===== src/rtl/cbd_sampler_if.sv =====
// Handshake bundle for cbd_sampler: control, PRF word input and coefficient output.
interface cbd_sampler_if #(
    parameter int DIN_W   = 32,
    parameter int COEFF_W = 12,
    parameter int LANES   = 2
);
    logic                     start;
    logic                     eta_sel;
    logic [DIN_W-1:0]         din;
    logic                     din_valid;
    logic                     din_ready;
    logic [LANES*COEFF_W-1:0] coeff;
    logic                     coeff_valid;
    logic                     coeff_ready;
    logic                     busy;
    logic                     done;

    modport slave (
        input  start, eta_sel, din, din_valid, coeff_ready,
        output din_ready, coeff, coeff_valid, busy, done
    );

    modport master (
        output start, eta_sel, din, din_valid, coeff_ready,
        input  din_ready, coeff, coeff_valid, busy, done
    );
endinterface


===== src/rtl/cbd_sampler.sv =====
// Streaming CBD noise sampler (eta 2/3) for one N-coefficient polynomial per start..done.
// Define CBD_SIGNED_OUT_EN for sign-extended lanes instead of mod-Q reduced lanes.
module cbd_sampler #(
    parameter int DIN_W   = 32,
    parameter int COEFF_W = 12,
    parameter int Q       = 3329,
    parameter int N       = 256,
    parameter int LANES   = 2,
    parameter int BUF_W   = 64
) (
    input logic          clk,
    input logic          rst,
    cbd_sampler_if.slave bus
);
    localparam logic [1:0] IDLE = 2'd0;
    localparam logic [1:0] RUN  = 2'd1;
    localparam logic [1:0] DONE = 2'd2;

    localparam int OCC_W  = $clog2(BUF_W + 1);
    localparam int WORD_W = $clog2(N * 6 / DIN_W + 1);
    localparam int BEAT_W = $clog2(N / LANES + 1);

    localparam logic [WORD_W-1:0] WORDS_ETA2   = WORD_W'(N * 4 / DIN_W);
    localparam logic [WORD_W-1:0] WORDS_ETA3   = WORD_W'(N * 6 / DIN_W);
    localparam logic [BEAT_W-1:0] LAST_BEAT    = BEAT_W'(N / LANES - 1);
    localparam logic [OCC_W-1:0]  APPEND_LIMIT = OCC_W'(BUF_W - DIN_W);

    logic [1:0]               state;
    logic                     eta3;
    logic [BUF_W-1:0]         bitBuf;
    logic [OCC_W-1:0]         occ;
    logic [WORD_W-1:0]        wordCnt;
    logic [BEAT_W-1:0]        coefCnt;
    logic [LANES*COEFF_W-1:0] coeffReg;
    logic                     coeffValidReg;

    logic [OCC_W-1:0]         beatBits;
    logic [OCC_W-1:0]         occAfter;
    logic [WORD_W-1:0]        wordLimit;
    logic                     appendEn;
    logic                     consumeEn;
    logic                     beatDone;
    logic [BUF_W-1:0]         shifted;
    logic [BUF_W-1:0]         bufNext;
    logic [LANES*COEFF_W-1:0] laneVals;

    function automatic logic [1:0] ones3(input logic [2:0] x);
        return {1'b0, x[0]} + {1'b0, x[1]} + {1'b0, x[2]};
    endfunction

    // Consume happens first so an appended word lands just above whatever bits survive the shift.
    assign beatBits      = eta3 ? OCC_W'(LANES * 6) : OCC_W'(LANES * 4);
    assign wordLimit     = eta3 ? WORDS_ETA3 : WORDS_ETA2;
    assign bus.din_ready = (state == RUN) && (wordCnt < wordLimit) && (occ <= APPEND_LIMIT);
    assign appendEn      = bus.din_valid && bus.din_ready;
    assign consumeEn     = (state == RUN) && (occ >= beatBits) && (!coeffValidReg || bus.coeff_ready);
    assign beatDone      = coeffValidReg && bus.coeff_ready;
    assign shifted       = consumeEn ? (bitBuf >> beatBits) : bitBuf;
    assign occAfter      = consumeEn ? (occ - beatBits) : occ;
    assign bufNext       = appendEn ? (shifted | ({{(BUF_W-DIN_W){1'b0}}, bus.din} << occAfter)) : shifted;

    assign bus.coeff       = coeffReg;
    assign bus.coeff_valid = coeffValidReg;
    assign bus.busy        = (state == RUN);
    assign bus.done        = (state == DONE);

    // Each lane takes 2*eta bits from the buffer bottom; magnitude/sign form keeps the mod-Q step a subtract.
    always_comb begin
        logic [1:0] posSum;
        logic [1:0] negSum;
        logic [1:0] mag;
        logic       neg;
        laneVals = '0;
        posSum   = '0;
        negSum   = '0;
        mag      = '0;
        neg      = 1'b0;
        for (int k = 0; k < LANES; k++) begin
            if (eta3) begin
                posSum = ones3(bitBuf[k*6 +: 3]);
                negSum = ones3(bitBuf[k*6+3 +: 3]);
            end else begin
                posSum = ones3({1'b0, bitBuf[k*4 +: 2]});
                negSum = ones3({1'b0, bitBuf[k*4+2 +: 2]});
            end
            neg = (posSum < negSum);
            mag = neg ? (negSum - posSum) : (posSum - negSum);
`ifdef CBD_SIGNED_OUT_EN
            laneVals[k*COEFF_W +: COEFF_W] = neg ? (COEFF_W'(0) - COEFF_W'(mag)) : COEFF_W'(mag);
`else
            laneVals[k*COEFF_W +: COEFF_W] = neg ? (COEFF_W'(Q) - COEFF_W'(mag)) : COEFF_W'(mag);
`endif
        end
    end

    always_ff @(posedge clk or posedge rst) begin
        if (rst) begin
            state         <= IDLE;
            eta3          <= 1'b0;
            bitBuf        <= '0;
            occ           <= '0;
            wordCnt       <= '0;
            coefCnt       <= '0;
            coeffReg      <= '0;
            coeffValidReg <= 1'b0;
        end else begin
            case (state)
                IDLE: begin
                    if (bus.start) begin
                        state   <= RUN;
                        eta3    <= bus.eta_sel;
                        bitBuf  <= '0;
                        occ     <= '0;
                        wordCnt <= '0;
                        coefCnt <= '0;
                    end
                end
                RUN: begin
                    bitBuf <= bufNext;
                    occ    <= appendEn ? (occAfter + OCC_W'(DIN_W)) : occAfter;
                    if (appendEn) begin
                        wordCnt <= wordCnt + 1'b1;
                    end
                    if (consumeEn) begin
                        coeffReg      <= laneVals;
                        coeffValidReg <= 1'b1;
                    end else if (beatDone) begin
                        coeffValidReg <= 1'b0;
                    end
                    if (beatDone) begin
                        coefCnt <= coefCnt + 1'b1;
                        if (coefCnt == LAST_BEAT) begin
                            state <= DONE;
                        end
                    end
                end
                DONE: begin
                    state <= IDLE;
                end
                default: begin
                    state <= IDLE;
                end
            endcase
        end
    end
endmodule


===== src/flat_wrapper.sv =====
// flat-port wrapper written by rule: the top's interface ports become plain ports
module cbd_sampler_flat 
#(
    parameter int DIN_W   = 32,
    parameter int COEFF_W = 12,
    parameter int Q       = 3329,
    parameter int N       = 256,
    parameter int LANES   = 2,
    parameter int BUF_W   = 64
)
  (clk, rst, bus_start, bus_eta_sel, bus_din, bus_din_valid, bus_coeff_ready, bus_din_ready, bus_coeff, bus_coeff_valid, bus_busy, bus_done);
  cbd_sampler_if #(.DIN_W(DIN_W), .COEFF_W(COEFF_W), .LANES(LANES)) bus_i ();
  input logic clk;
  input logic rst;
  input wire logic [$bits(bus_i.start)-1:0] bus_start;
  input wire logic [$bits(bus_i.eta_sel)-1:0] bus_eta_sel;
  input wire logic [$bits(bus_i.din)-1:0] bus_din;
  input wire logic [$bits(bus_i.din_valid)-1:0] bus_din_valid;
  input wire logic [$bits(bus_i.coeff_ready)-1:0] bus_coeff_ready;
  output wire logic [$bits(bus_i.din_ready)-1:0] bus_din_ready;
  output wire logic [$bits(bus_i.coeff)-1:0] bus_coeff;
  output wire logic [$bits(bus_i.coeff_valid)-1:0] bus_coeff_valid;
  output wire logic [$bits(bus_i.busy)-1:0] bus_busy;
  output wire logic [$bits(bus_i.done)-1:0] bus_done;
  assign bus_i.start = bus_start;
  assign bus_i.eta_sel = bus_eta_sel;
  assign bus_i.din = bus_din;
  assign bus_i.din_valid = bus_din_valid;
  assign bus_i.coeff_ready = bus_coeff_ready;
  assign bus_din_ready = bus_i.din_ready;
  assign bus_coeff = bus_i.coeff;
  assign bus_coeff_valid = bus_i.coeff_valid;
  assign bus_busy = bus_i.busy;
  assign bus_done = bus_i.done;
  cbd_sampler #(.DIN_W(DIN_W), .COEFF_W(COEFF_W), .Q(Q), .N(N), .LANES(LANES), .BUF_W(BUF_W)) u_core (.clk(clk), .rst(rst), .bus(bus_i));
endmodule

===== config.mk =====
export PLATFORM = asap7
export DESIGN_NAME = cbd_sampler_flat
export DESIGN_NICKNAME = d
export VERILOG_FILES = /design/src/rtl/cbd_sampler_if.sv /design/src/rtl/cbd_sampler.sv /design/src/flat_wrapper.sv
export SDC_FILE = /design/constraint.sdc
export NUM_CORES = 1
export LEC_CHECK = 0
export BUFFER_PORTS_ARGS = -buffer_cell BUFx2_ASAP7_75t_R
export CAP_MARGIN = 40
export CORE_ASPECT_RATIO = 1.75
export CORE_MARGIN = 1
export CORE_UTILIZATION = 55
export CORNER = TC
export CTS_CLUSTER_DIAMETER = 30
export DETAILED_ROUTE_END_ITERATION = 6
export GPL_ROUTABILITY_DRIVEN = 0
export PLACE_DENSITY_LB_ADDON = 0.05
export SYNTH_ARGS = -nofsm -noshare
export SYNTH_HDL_FRONTEND = slang
export SYNTH_SLANG_ARGS = --single-unit

===== constraint.sdc =====
# times in ps, capacitances in fF
create_clock -name clk -period 440 [get_ports clk]
set_clock_uncertainty 5 [all_clocks]
set_input_delay 88 -clock clk [delete_from_list [all_inputs] [get_ports clk]]
set_output_delay 88 -clock clk [all_outputs]
set_load 1 [all_outputs]

==> impl_results.md, run 1 <==
* Seq/Total Area, Yosys at 32.3%
* Logic gate share of total power at 71.2%
* Global Route Usage Sum at 13.5%
* Total die area at 271 sq um
* Hold-fix buffers at CTS at 0
* Buf/Inv on CP at 2
* Maxcap violations at 0
* Total power at 2.46 mW
* Synth top area cells: DFFASRHQNx1, AO221x1, OA211x2
* Worst Path Max Fanout at 19
* Max VDD drop at 0.00844 V
* Final Hold Viols at 0
* Total core area at 204 sq um
* Total grt overflow at 0
* Worst slack, placed at 16.6 ps
* # H-tree levels at 3
* Num rows at 70
* CTS clk-pin slew, worst paths at 34 ps
* Root Driver: BUFx4
* Post_cts resized at 0
* Global-route wire length before repair at 4650 um
* DR pass1 iterations at 4
* CP top delay family: simple AND/OR/NAND/NOR gates
* Final core occ at 61.8%
* Largest net degree at the start of global routing at 77
* Sequential fraction of design power at 22.6%
* Unrepaired setup endpoints after global routing: false
* Pwr dens at 19500 mW/mm^2
* Sw frac at 44.2%
* Vias at 9757
* Synth area leader: DFFASRHQNx1
* Setup tns final at 0 ps
* CP endpoint kind: flop
* Port Buffer Count at 63
* DR WL/cell at 2.64 um
* Avg Inst Size Synth at 0.128 sq um
* Synthesized area at 114 sq um
* Residual DRC count at 0
* Synth async-reset ratio at 100%
* Fin nets at 1048
* Slowest cell delay on critical path at 97 ps
* Setup violators final at 0
* Clock latency on the worst-skew pair at 70 ps
* Chip width at 12.9 um
* Starting Density at 55.8%
* Antenna-violating nets left at 0
* Synth warn at 1
* Fin worst setup slack at 15.7 ps
* Synthesis-stage register bit count at 97
* Fmax at 2.36 GHz
* Final Max Tran Viols at 0
* Yosys top cell area share at 32.3%
* CP Launch Type: flop
* CP Cell Sequence: INVx4, OR3x1, BUFx3, OR4x1, AND2x2, AND3x1, AO32x1, AO221x1
* Clk network pwr share at 6.2%
* Clock net sink count at 97
* Cell Int Power at 1.37 mW
* DP HPWL at 2290 um
* Area grow syn2layout at 10.8%
* WS Path Type: reg -> reg
* Min cycle time layout at 424 ps
* Slew @ Worst Pin at 191 ps
* Run status: completed
* CP Data Arrival Time at 484 ps
* I/O pin cnt at 66
* Leak at 88.1 nW
* P_sw at 1.09 mW
* Ys flop type: DFFASRHQNx1
* Slew HR at 40.4%
* Starting DRT DRC Count at 392
* Netlist cell types at 42
* Worst endpoint required time at 500 ps
* Via density at 8.48
* CTS Buf Count at 9
* Critical path's slowest cell: DFFASRHQNx1
* Vias in the first global route at 8698
* Syn Inst Count at 888
* CTS tree: built
* CTS Buffer Depth at 2
* Final hold slack at 25.0 ps
* Period Utilization, post-route at 96.4%
* Die Y-Extent at 21.0 um
* Post-CTS setup buffer count at 0
* Ant diodes at 0
* Share of cells above drive strength 1 at 33.3%
* Routed wire length at 3040 um
* Worst Hold Class: in -> async
[worst register-to-register path, delay by kind of cell (launching register included)]
kind                   cells  stage delay [ps]
AO/OA/AOI/OAI              2               84
buffers and inverters      2               44
flip-flops                 1               97
AND/OR/NAND/NOR            4              190
[per-layer routing]
metal	track usage [%]	routed length [um]
M2	28.6	942
M5	3.32	92
M6	0	0
M3	30.6	1650
M4	2.49	359
M7	0	0
[state kept, by name, summed over array words and instances (netlist names)]
signal / cells
u_core.bus.coeff_valid: 1
u_core.eta3: 1
u_core.bus.coeff: 10
u_core.wordCnt: 6
u_core.occ: 5
u_core.bitBuf: 64
u_core.coefCnt: 8
u_core.state: 2
[path summary, 6_finish.rpt]
check	slack, ps	depth (start not counted)	start	endpoint
worst max-delay path	16	8	u_core.state[1]	u_core.bitBuf[38]
worst min-delay path	25	2	rst	u_core.bitBuf[22]
worst max register to register	16	8	u_core.state[1]	u_core.bitBuf[38]
worst min register to register	52	1	u_core.bus.coeff[20]	u_core.bus.coeff[20]
max in group asynchronous	283	3	rst	u_core.occ[2]
min in group clk	40	2	bus_din[30]	u_core.bitBuf[58]
[cells in the final DEF, fill, tap and decap left out, types with 2 or more instances in the layout]
cell type     netlist  layout
DFFASRHQNx1        97      97
TIEHIx1             1      97
AO21x1             90      89
OA211x2            72      72
INVx1              71      70
AND3x1             64      64
BUFx2              83      63
AO221x1            61      61
NAND2x1            50      50
OA21x2             45      45
AND2x2             41      41
AO32x1             33      33
OR2x2              30      30
OR3x1              26      26
BUFx3               2      21
NOR2x1             20      20
AOI21x1            16      16
BUFx6f              2      15
OAI21x1            10      10
OAI22x1            10      10
BUFx4               0       9
OR4x1               8       8
XOR2x2              7       7
AND4x1              7       7
AO222x2             7       7
AO22x1              5       5
XNOR2x2             4       4
FAx1                4       4
INVx4               1       3
OA222x2             3       3
INVx6               0       3
INVx3               1       2
MAJx2               2       2
AOI211x1            2       2
AO33x2              2       2
OR5x1               2       2
TIELOx1             1       2
CKINVDCx5p33        0       2
[final cells by class]
class                           count  area, sq um
Multi-Input combinational cell    626         66.9
Inverter                           74         3.35
Fill cell                        1156         78.0
Clock inverter                      7         1.17
Sequential cell                    97         36.8
Tap cell                          140         4.08
Clock buffer                        9        0.919
Timing Repair Buffer               99         8.62
Tie cell                           99         4.33
[synth_stat cells (all sizes together), types with 3 or more instances]
cell type	number
AND2	42
AND3	64
AND4	7
AO21	90
AO22	5
AO221	61
AO222	7
AO32	33
AOI21	16
BUF	89
DFFASRHQN	97
FA	4
INV	74
NAND2	50
NOR2	20
OA21	45
OA211	72
OA222	3
OAI21	10
OAI22	10
OR2	30
OR3	26
OR4	8
XNOR2	4
XOR2	7
[power by group through the flow]
stage          Sequential [mW]  Clock, mW  Combinational (mW)
6_report                 0.555      0.152                1.75
3_3_place_gp             0.560          0                1.71
2_1_floorplan            0.544          0                1.50
5_1_grt                  0.564      0.158                1.81
4_1_cts                  0.555      0.152                1.73
3_5_place_dp             0.564          0                1.73
[per-stage QoR]
| step | std cells | area (sq um) |
|---|---|---|
| 6_report | 1151 | 126 |
| 5_1_grt | 1151 | 126 |
| 4_1_cts | 1151 | 126 |
| 3_5_place_dp | 1135 | 124 |
| 3_3_place_gp | 1135 | 124 |
| 2_1_floorplan | 985 | 118 |
[logic make-up after synthesis]
family | after synthesis | share of synthesized area [%]
compound gates | 359 | 36.7
simple gates | 250 | 19.5
fa+ha+maj | 6 | 0.948
other cells | 2 | 0.0768
flops | 97 | 32.3
xor+xnor | 11 | 1.55
buf+inv | 163 | 8.85
Power figures use the tool's default switching activity.
==> run 2, diff against run 1 <==
ABC_AREA = 1   (was not set)
==> run 2 against run 1 <==
Net effect:
- synthesized cell count is 24% higher
- sequential cell count stayed put
- global-route usage is 1.1 points lower
- area after synthesis is 16% higher
- total power is 20% higher
- final cell count is 21% higher
- die area is 14% higher
- worst hold slack better by 6.2 ps
- setup slack better by 1.3 ps
- utilization is 0.21 points higher
- critical path type unchanged
- critical endpoint is now u_core.bitBuf[50]
==> impl_results.md, run 2 <==
* Area after DPL at 144 sq um
* Largest net degree at the start of global routing at 64
* Cell Int Power at 1.32 mW
* Final Hold Viols at 0
* Synth top area cells: DFFASRHQNx1, OAI21x1, NAND2x1
* Residual DRC count at 0
* Avg Inst Size Synth at 0.120 sq um
* Worst endpoint required time at 498 ps
* Num rows at 75
* Run status: completed
* Min cycle time layout at 423 ps
* Most common cell after layout, fill and taps aside: NAND2x1
* Port Buffer Count at 63
* Logic gate share of total power at 76.6%
* Most frequent cell after synthesis: NAND2x1
* Global Route Usage Sum at 12.4%
* Top post-synthesis cells by count: NAND2x1, OAI21x1, NOR2x1
* Via density at 7.20
* Hold path start: bus_eta_sel
* Synth warn at 1
* Routed wire length at 3090 um
* Max VDD drop at 0.00530 V
* R2R cell count at 11
* CTS tree: built
* Clk network pwr share at 5.4%
* Slew @ Worst Pin at 194 ps
* Worst hold stages at 2
* Sw frac at 55.3%
* Clock latency on the worst-skew pair at 71 ps
* Fillers at 1414
* Fin worst setup slack at 17.0 ps
* P_sw at 1.63 mW
* Yosys top cell area share at 27.8%
* Vias at 10034
* Fin nets at 1282
* Root Driver: BUFx4
* Unrepaired setup endpoints after global routing: false
* Die Y-Extent at 22.5 um
* Chip width at 13.7 um
* DP HPWL at 2360 um
* Max FFs per register at 64
* Starting DRT DRC Count at 129
* CP Data Arrival Time at 481 ps
* Total core area at 236 sq um
* WS Path Type: reg -> reg
* Design Area, Final at 146 sq um
* Total die area at 309 sq um
* End of the worst hold path: u_core.eta3
* Total power at 2.95 mW
* Synthesized area at 132 sq um
* Area grow syn2layout at 10.8%
* Leak at 101 nW
* Fmax at 2.36 GHz
* Ys flop type: DFFASRHQNx1
* Share of cells above drive strength 1 at 16.9%
* Ant diodes at 0
* Starting Density at 56.0%
* # H-tree levels at 3
* Clock net sink count at 97
* Seq/Total Area, Yosys at 27.8%
* Netlist cell types at 32
* Setup tns final at 0 ps
* Worst Path Max Fanout at 58
* Worst Hold Class: in -> reg
* Setup violators final at 0
* I/O pin cnt at 66
* Hold-fix buffers at CTS at 0
* Maxcap violations at 0
* DR pass1 iterations at 4
* Worst slack, placed at -0.543 ps
* CP Launch Type: flop
* Total grt overflow at 0
* CP Launch Point: u_core.eta3
* Synthesis-stage register bit count at 97
* Syn Inst Count at 1101
* CTS Buf Count at 9
* Most frequent cells in the layout: NAND2x1, OAI21x1, NOR2x1
* Vias in the first global route at 9123
* CP endpoint kind: flop
* Biggest register: u_core.bitBuf
* DR WL/cell at 2.22 um
* CTS Buffer Depth at 2
* Slew HR at 39.5%
* R2R Path Start: u_core.eta3
* Global-route wire length before repair at 4850 um
* Period Utilization, post-route at 96.1%
* Pwr dens at 20200 mW/mm^2
* Antenna-violating nets left at 0
* CTS clk-pin slew, worst paths at 29 ps
* Reg2reg end: u_core.bitBuf[50]
* Synth async-reset ratio at 100%
* Reg2Reg Setup Slack at 17 ps
* Final core occ at 62.0%
* Final Max Tran Viols at 0
* Sequential fraction of design power at 18.0%
* Synth area leader: DFFASRHQNx1
## run 2: changes by cell type after synthesis, moves of 48 or more
cell,delta
OA211x2,-52
INVx1,+48
NOR2x1,+103
NAND2x1,+119
OAI21x1,+136
AOI21x1,+93
AO221x1,-59
## run 2: power by group through the flow
stage | Sequential, mW | Clock (mW) | Combinational [mW]
final | 0.532 | 0.160 | 2.26
after global routing | 0.539 | 0.169 | 2.36
after CTS | 0.532 | 0.161 | 2.25
after detailed placement | 0.540 | 0 | 2.25
after global placement | 0.538 | 0 | 2.23
after floorplan | 0.517 | 0 | 1.94
## run 2: layout make-up
type	instances	area, sq um	share of cell area (%)
clock buffer	12	1.47	1.01
sequential	97	36.8	25.1
timing repair buffer	116	10.2	6.94
tap	150	4.37	2.99
clock inverter	3	0.277	0.189
multi-input combinational	796	83.7	57.1
tie	99	4.33	2.96
inverter	121	5.41	3.69
## run 2: what timing repair did
action,in CTS,in global routing
setup buffers,0,5
resized for setup,0,1
setup endpoints to repair,0,28
## run 2: layer usage
metal / wire, um / vias to the layer above / GRT usage, %
M2: 1100 / 5666 / 26.7
M4: 237 / 30 / 2.33
M3: 1710 / 527 / 28.4
M5: 47 / 0 / 2.33
M7: 0 / - / 0
M6: 0 / 0 / 0
M1: - / 3811 / -
## run 2: worst max-delay path by stage
stage                                    to  cells after the start  slack [ps]
after detailed placement  u_core.bitBuf[11]                     11        -0.5
after floorplan           u_core.bitBuf[50]                     11          16
final                     u_core.bitBuf[50]                     11          17
after CTS                 u_core.bitBuf[38]                     12           6
after global routing      u_core.bitBuf[16]                     13           7
after global placement    u_core.bitBuf[11]                     11           4
## run 2: stage by stage
step	instances	hold slack (ps)
6_report	1394	31.2
5_1_grt	1394	24.2
4_1_cts	1389	27.3
3_5_place_dp	1374	53.4
3_3_place_gp	1374	52.8
2_1_floorplan	1198	50.9
## run 2: logic make-up after synthesis
group / after synthesis / synth area share [%]
AO/OA/AOI/OAI: 412 / 35.3
XOR/XNOR: 3 / 0.364
adder cells (fa/ha/maj): 4 / 0.618
buffers and inverters: 206 / 8.80
flip-flops: 97 / 27.8
other: 2 / 0.0662
AND/OR/NAND/NOR: 377 / 27.0
## run 2: worst max-delay path: stages (launching register included)
cell and delay (ps):
DFFASRHQNx1 81, INVx3 35, AOI21x1 16, NOR2x1 29
NOR2x1 33, BUFx3 31, BUFx10 35, OA211x2 65
AOI21x1 17, OAI21x1 15, AOI21x1 16, OAI21x1 11
==> run 3, diff against run 2 <==
CORE_UTILIZATION = 56   (was 55)
==> run 3 against run 2 <==
Net effect:
- utilization up 1.5 points
- first-iteration DRC count down 1.6%
- clock power about the same
- worst hold slack worse by 3.7 ps
- critical endpoint is now u_core.bitBuf[34]
- highest routed layer unchanged
- routed wire length down 2.3%
- critical path type unchanged
- clock-buffer cell count unchanged
- largest cell class unchanged
- via count down 0.19%
- sequential power about the same
==> impl_results.md, run 3 (synthesis gave the netlist of run 2 again) <==
* Num rows at 74
* Die Y-Extent at 22.3 um
* Residual DRC count at 0
* Total power at 2.96 mW
* Cell Int Power at 1.32 mW
* Fin worst setup slack at 10.2 ps
* WS Path Type: reg -> reg
* Root Driver: BUFx4
* I/O pin cnt at 66
* Buf/Inv on CP at 3
* Min cycle time layout at 430 ps
* Fmax at 2.33 GHz
* P_sw at 1.64 mW
* CP Launch Type: flop
* Sequential fraction of design power at 17.9%
* CTS tree: built
* # H-tree levels at 3
* Chip width at 13.6 um
* Clock net sink count at 97
* M2 WL at 1050 um
* Clk network pwr share at 5.5%
* Run status: completed
* Vias at 10015
* Largest net degree at the start of global routing at 68
* Starting Density at 57.2%
* Ant diodes at 0
* CP endpoint kind: flop
* DR WL/cell at 2.18 um
* Port Buffer Count at 63
* Starting DRT DRC Count at 127
* Slew HR at 9.07%
* CTS clk-pin slew, worst paths at 31 ps
* DR pass1 iterations at 4
* Total die area at 304 sq um
* Max FFs per register at 64
* CP Cell Sequence: INVx3, AOI21x1, NOR2x1, NOR2x1, BUFx3, BUFx6f, OA211x2, AOI21x1, OAI21x1, NOR3x1, OAI21x1
* CTS Buf Count at 9
* Total grt overflow at 0
* Most common cell after layout, fill and taps aside: NAND2x1
* Worst Hold Class: in -> reg
* CTS Buffer Depth at 2
* Biggest register: u_core.bitBuf
* Critical path's slowest cell: DFFASRHQNx1
* Worst Path Max Fanout at 44
* Clock latency on the worst-skew pair at 71 ps
* Global Route Usage Sum at 12.5%
* Slew @ Worst Pin at 291 ps
* Final Max Tran Viols at 0
* Max VDD drop at 0.00550 V
* Maxcap violations at 0
* Slowest cell delay on critical path at 87 ps
* Period Utilization, post-route at 97.7%
* CP Data Arrival Time at 486 ps
* Worst slack, placed at -7.20 ps
* Fin nets at 1277
* Via density at 7.22
* Most frequent cells in the layout: NAND2x1, OAI21x1, NOR2x1
* Area grow syn2layout at 11.0%
* Logic gate share of total power at 76.6%
* Final core occ at 63.5%
* Leak at 102 nW
* Routed length on M3 at 1670 um
* Sw frac at 55.5%
* M4 WL at 260 um
* Share of cells above drive strength 1 at 16.6%
* Unrepaired setup endpoints after global routing: false
* Total core area at 231 sq um
* Antenna-violating nets left at 0
* Setup violators final at 0
* Routed wire length at 3020 um
* Pwr dens at 20200 mW/mm^2
* Worst endpoint required time at 496 ps
* Global-route wire length before repair at 4820 um
* CP top delay family: compound AO/OA/AOI/OAI gates
* Final Hold Viols at 0
* Vias in the first global route at 9218
* DP HPWL at 2310 um
-- run 3: per-stage QoR --
stage	cell area (sq um)	std cells	hold WS [ps]	setup TNS, ps
final	147	1388	27.5	0
after global routing	147	1388	20.9	0
after detailed placement	144	1370	53.3	-30.1
after CTS	146	1386	22.8	0
after global placement	144	1369	52.7	-5.71
after floorplan	136	1198	50.9	0
-- run 3: area by class of cell --
| class | instances | area, sq um |
|---|---|---|
| clock buffer | 12 | 1.40 |
| clock inverter | 4 | 0.598 |
| fill | 1363 | 84.2 |
| inverter | 121 | 5.41 |
| multi-input combinational | 796 | 83.7 |
| sequential | 97 | 36.8 |
| tap | 148 | 4.32 |
| tie | 99 | 4.33 |
| timing repair buffer | 111 | 10.2 |
-- run 3: path summary, 6_finish.rpt --
path / startpoint / end / slack, ps / depth (start not counted)
max reg2reg: u_core.eta3 / u_core.bitBuf[34] / 10 / 11
max in group asynchronous: rst / u_core.bitBuf[28] / 283 / 3
min reg2reg: u_core.coefCnt[6] / u_core.coefCnt[6] / 52 / 1
max: u_core.eta3 / u_core.bitBuf[34] / 10 / 11
min: bus_eta_sel / u_core.eta3 / 28 / 2
min in group asynchronous: rst / u_core.bitBuf[54] / 33 / 2
-- run 3: metal layers --
layer / track usage [%] / part of all wire, %
M4: 2.78 / 8.6
M5: 2.57 / 1.6
M2: 27.7 / 35
M7: 0 / 0
M3: 27.6 / 55
M6: 0 / 0
-- run 3: power by group through the flow --
stage	Combinational (mW)	Clock, mW	Sequential (mW)
after global placement	2.24	0	0.538
after global routing	2.38	0.170	0.540
final	2.27	0.162	0.531
after floorplan	1.94	0	0.517
after CTS	2.26	0.163	0.531
after detailed placement	2.26	0	0.540
-- run 3: timing repair --
action / in CTS / in global routing
setup buffers: 0 / 2
endpoints found under the setup margin: 0 / 27
gates resized for setup: 0 / 1
hold buffers: 0 / 0
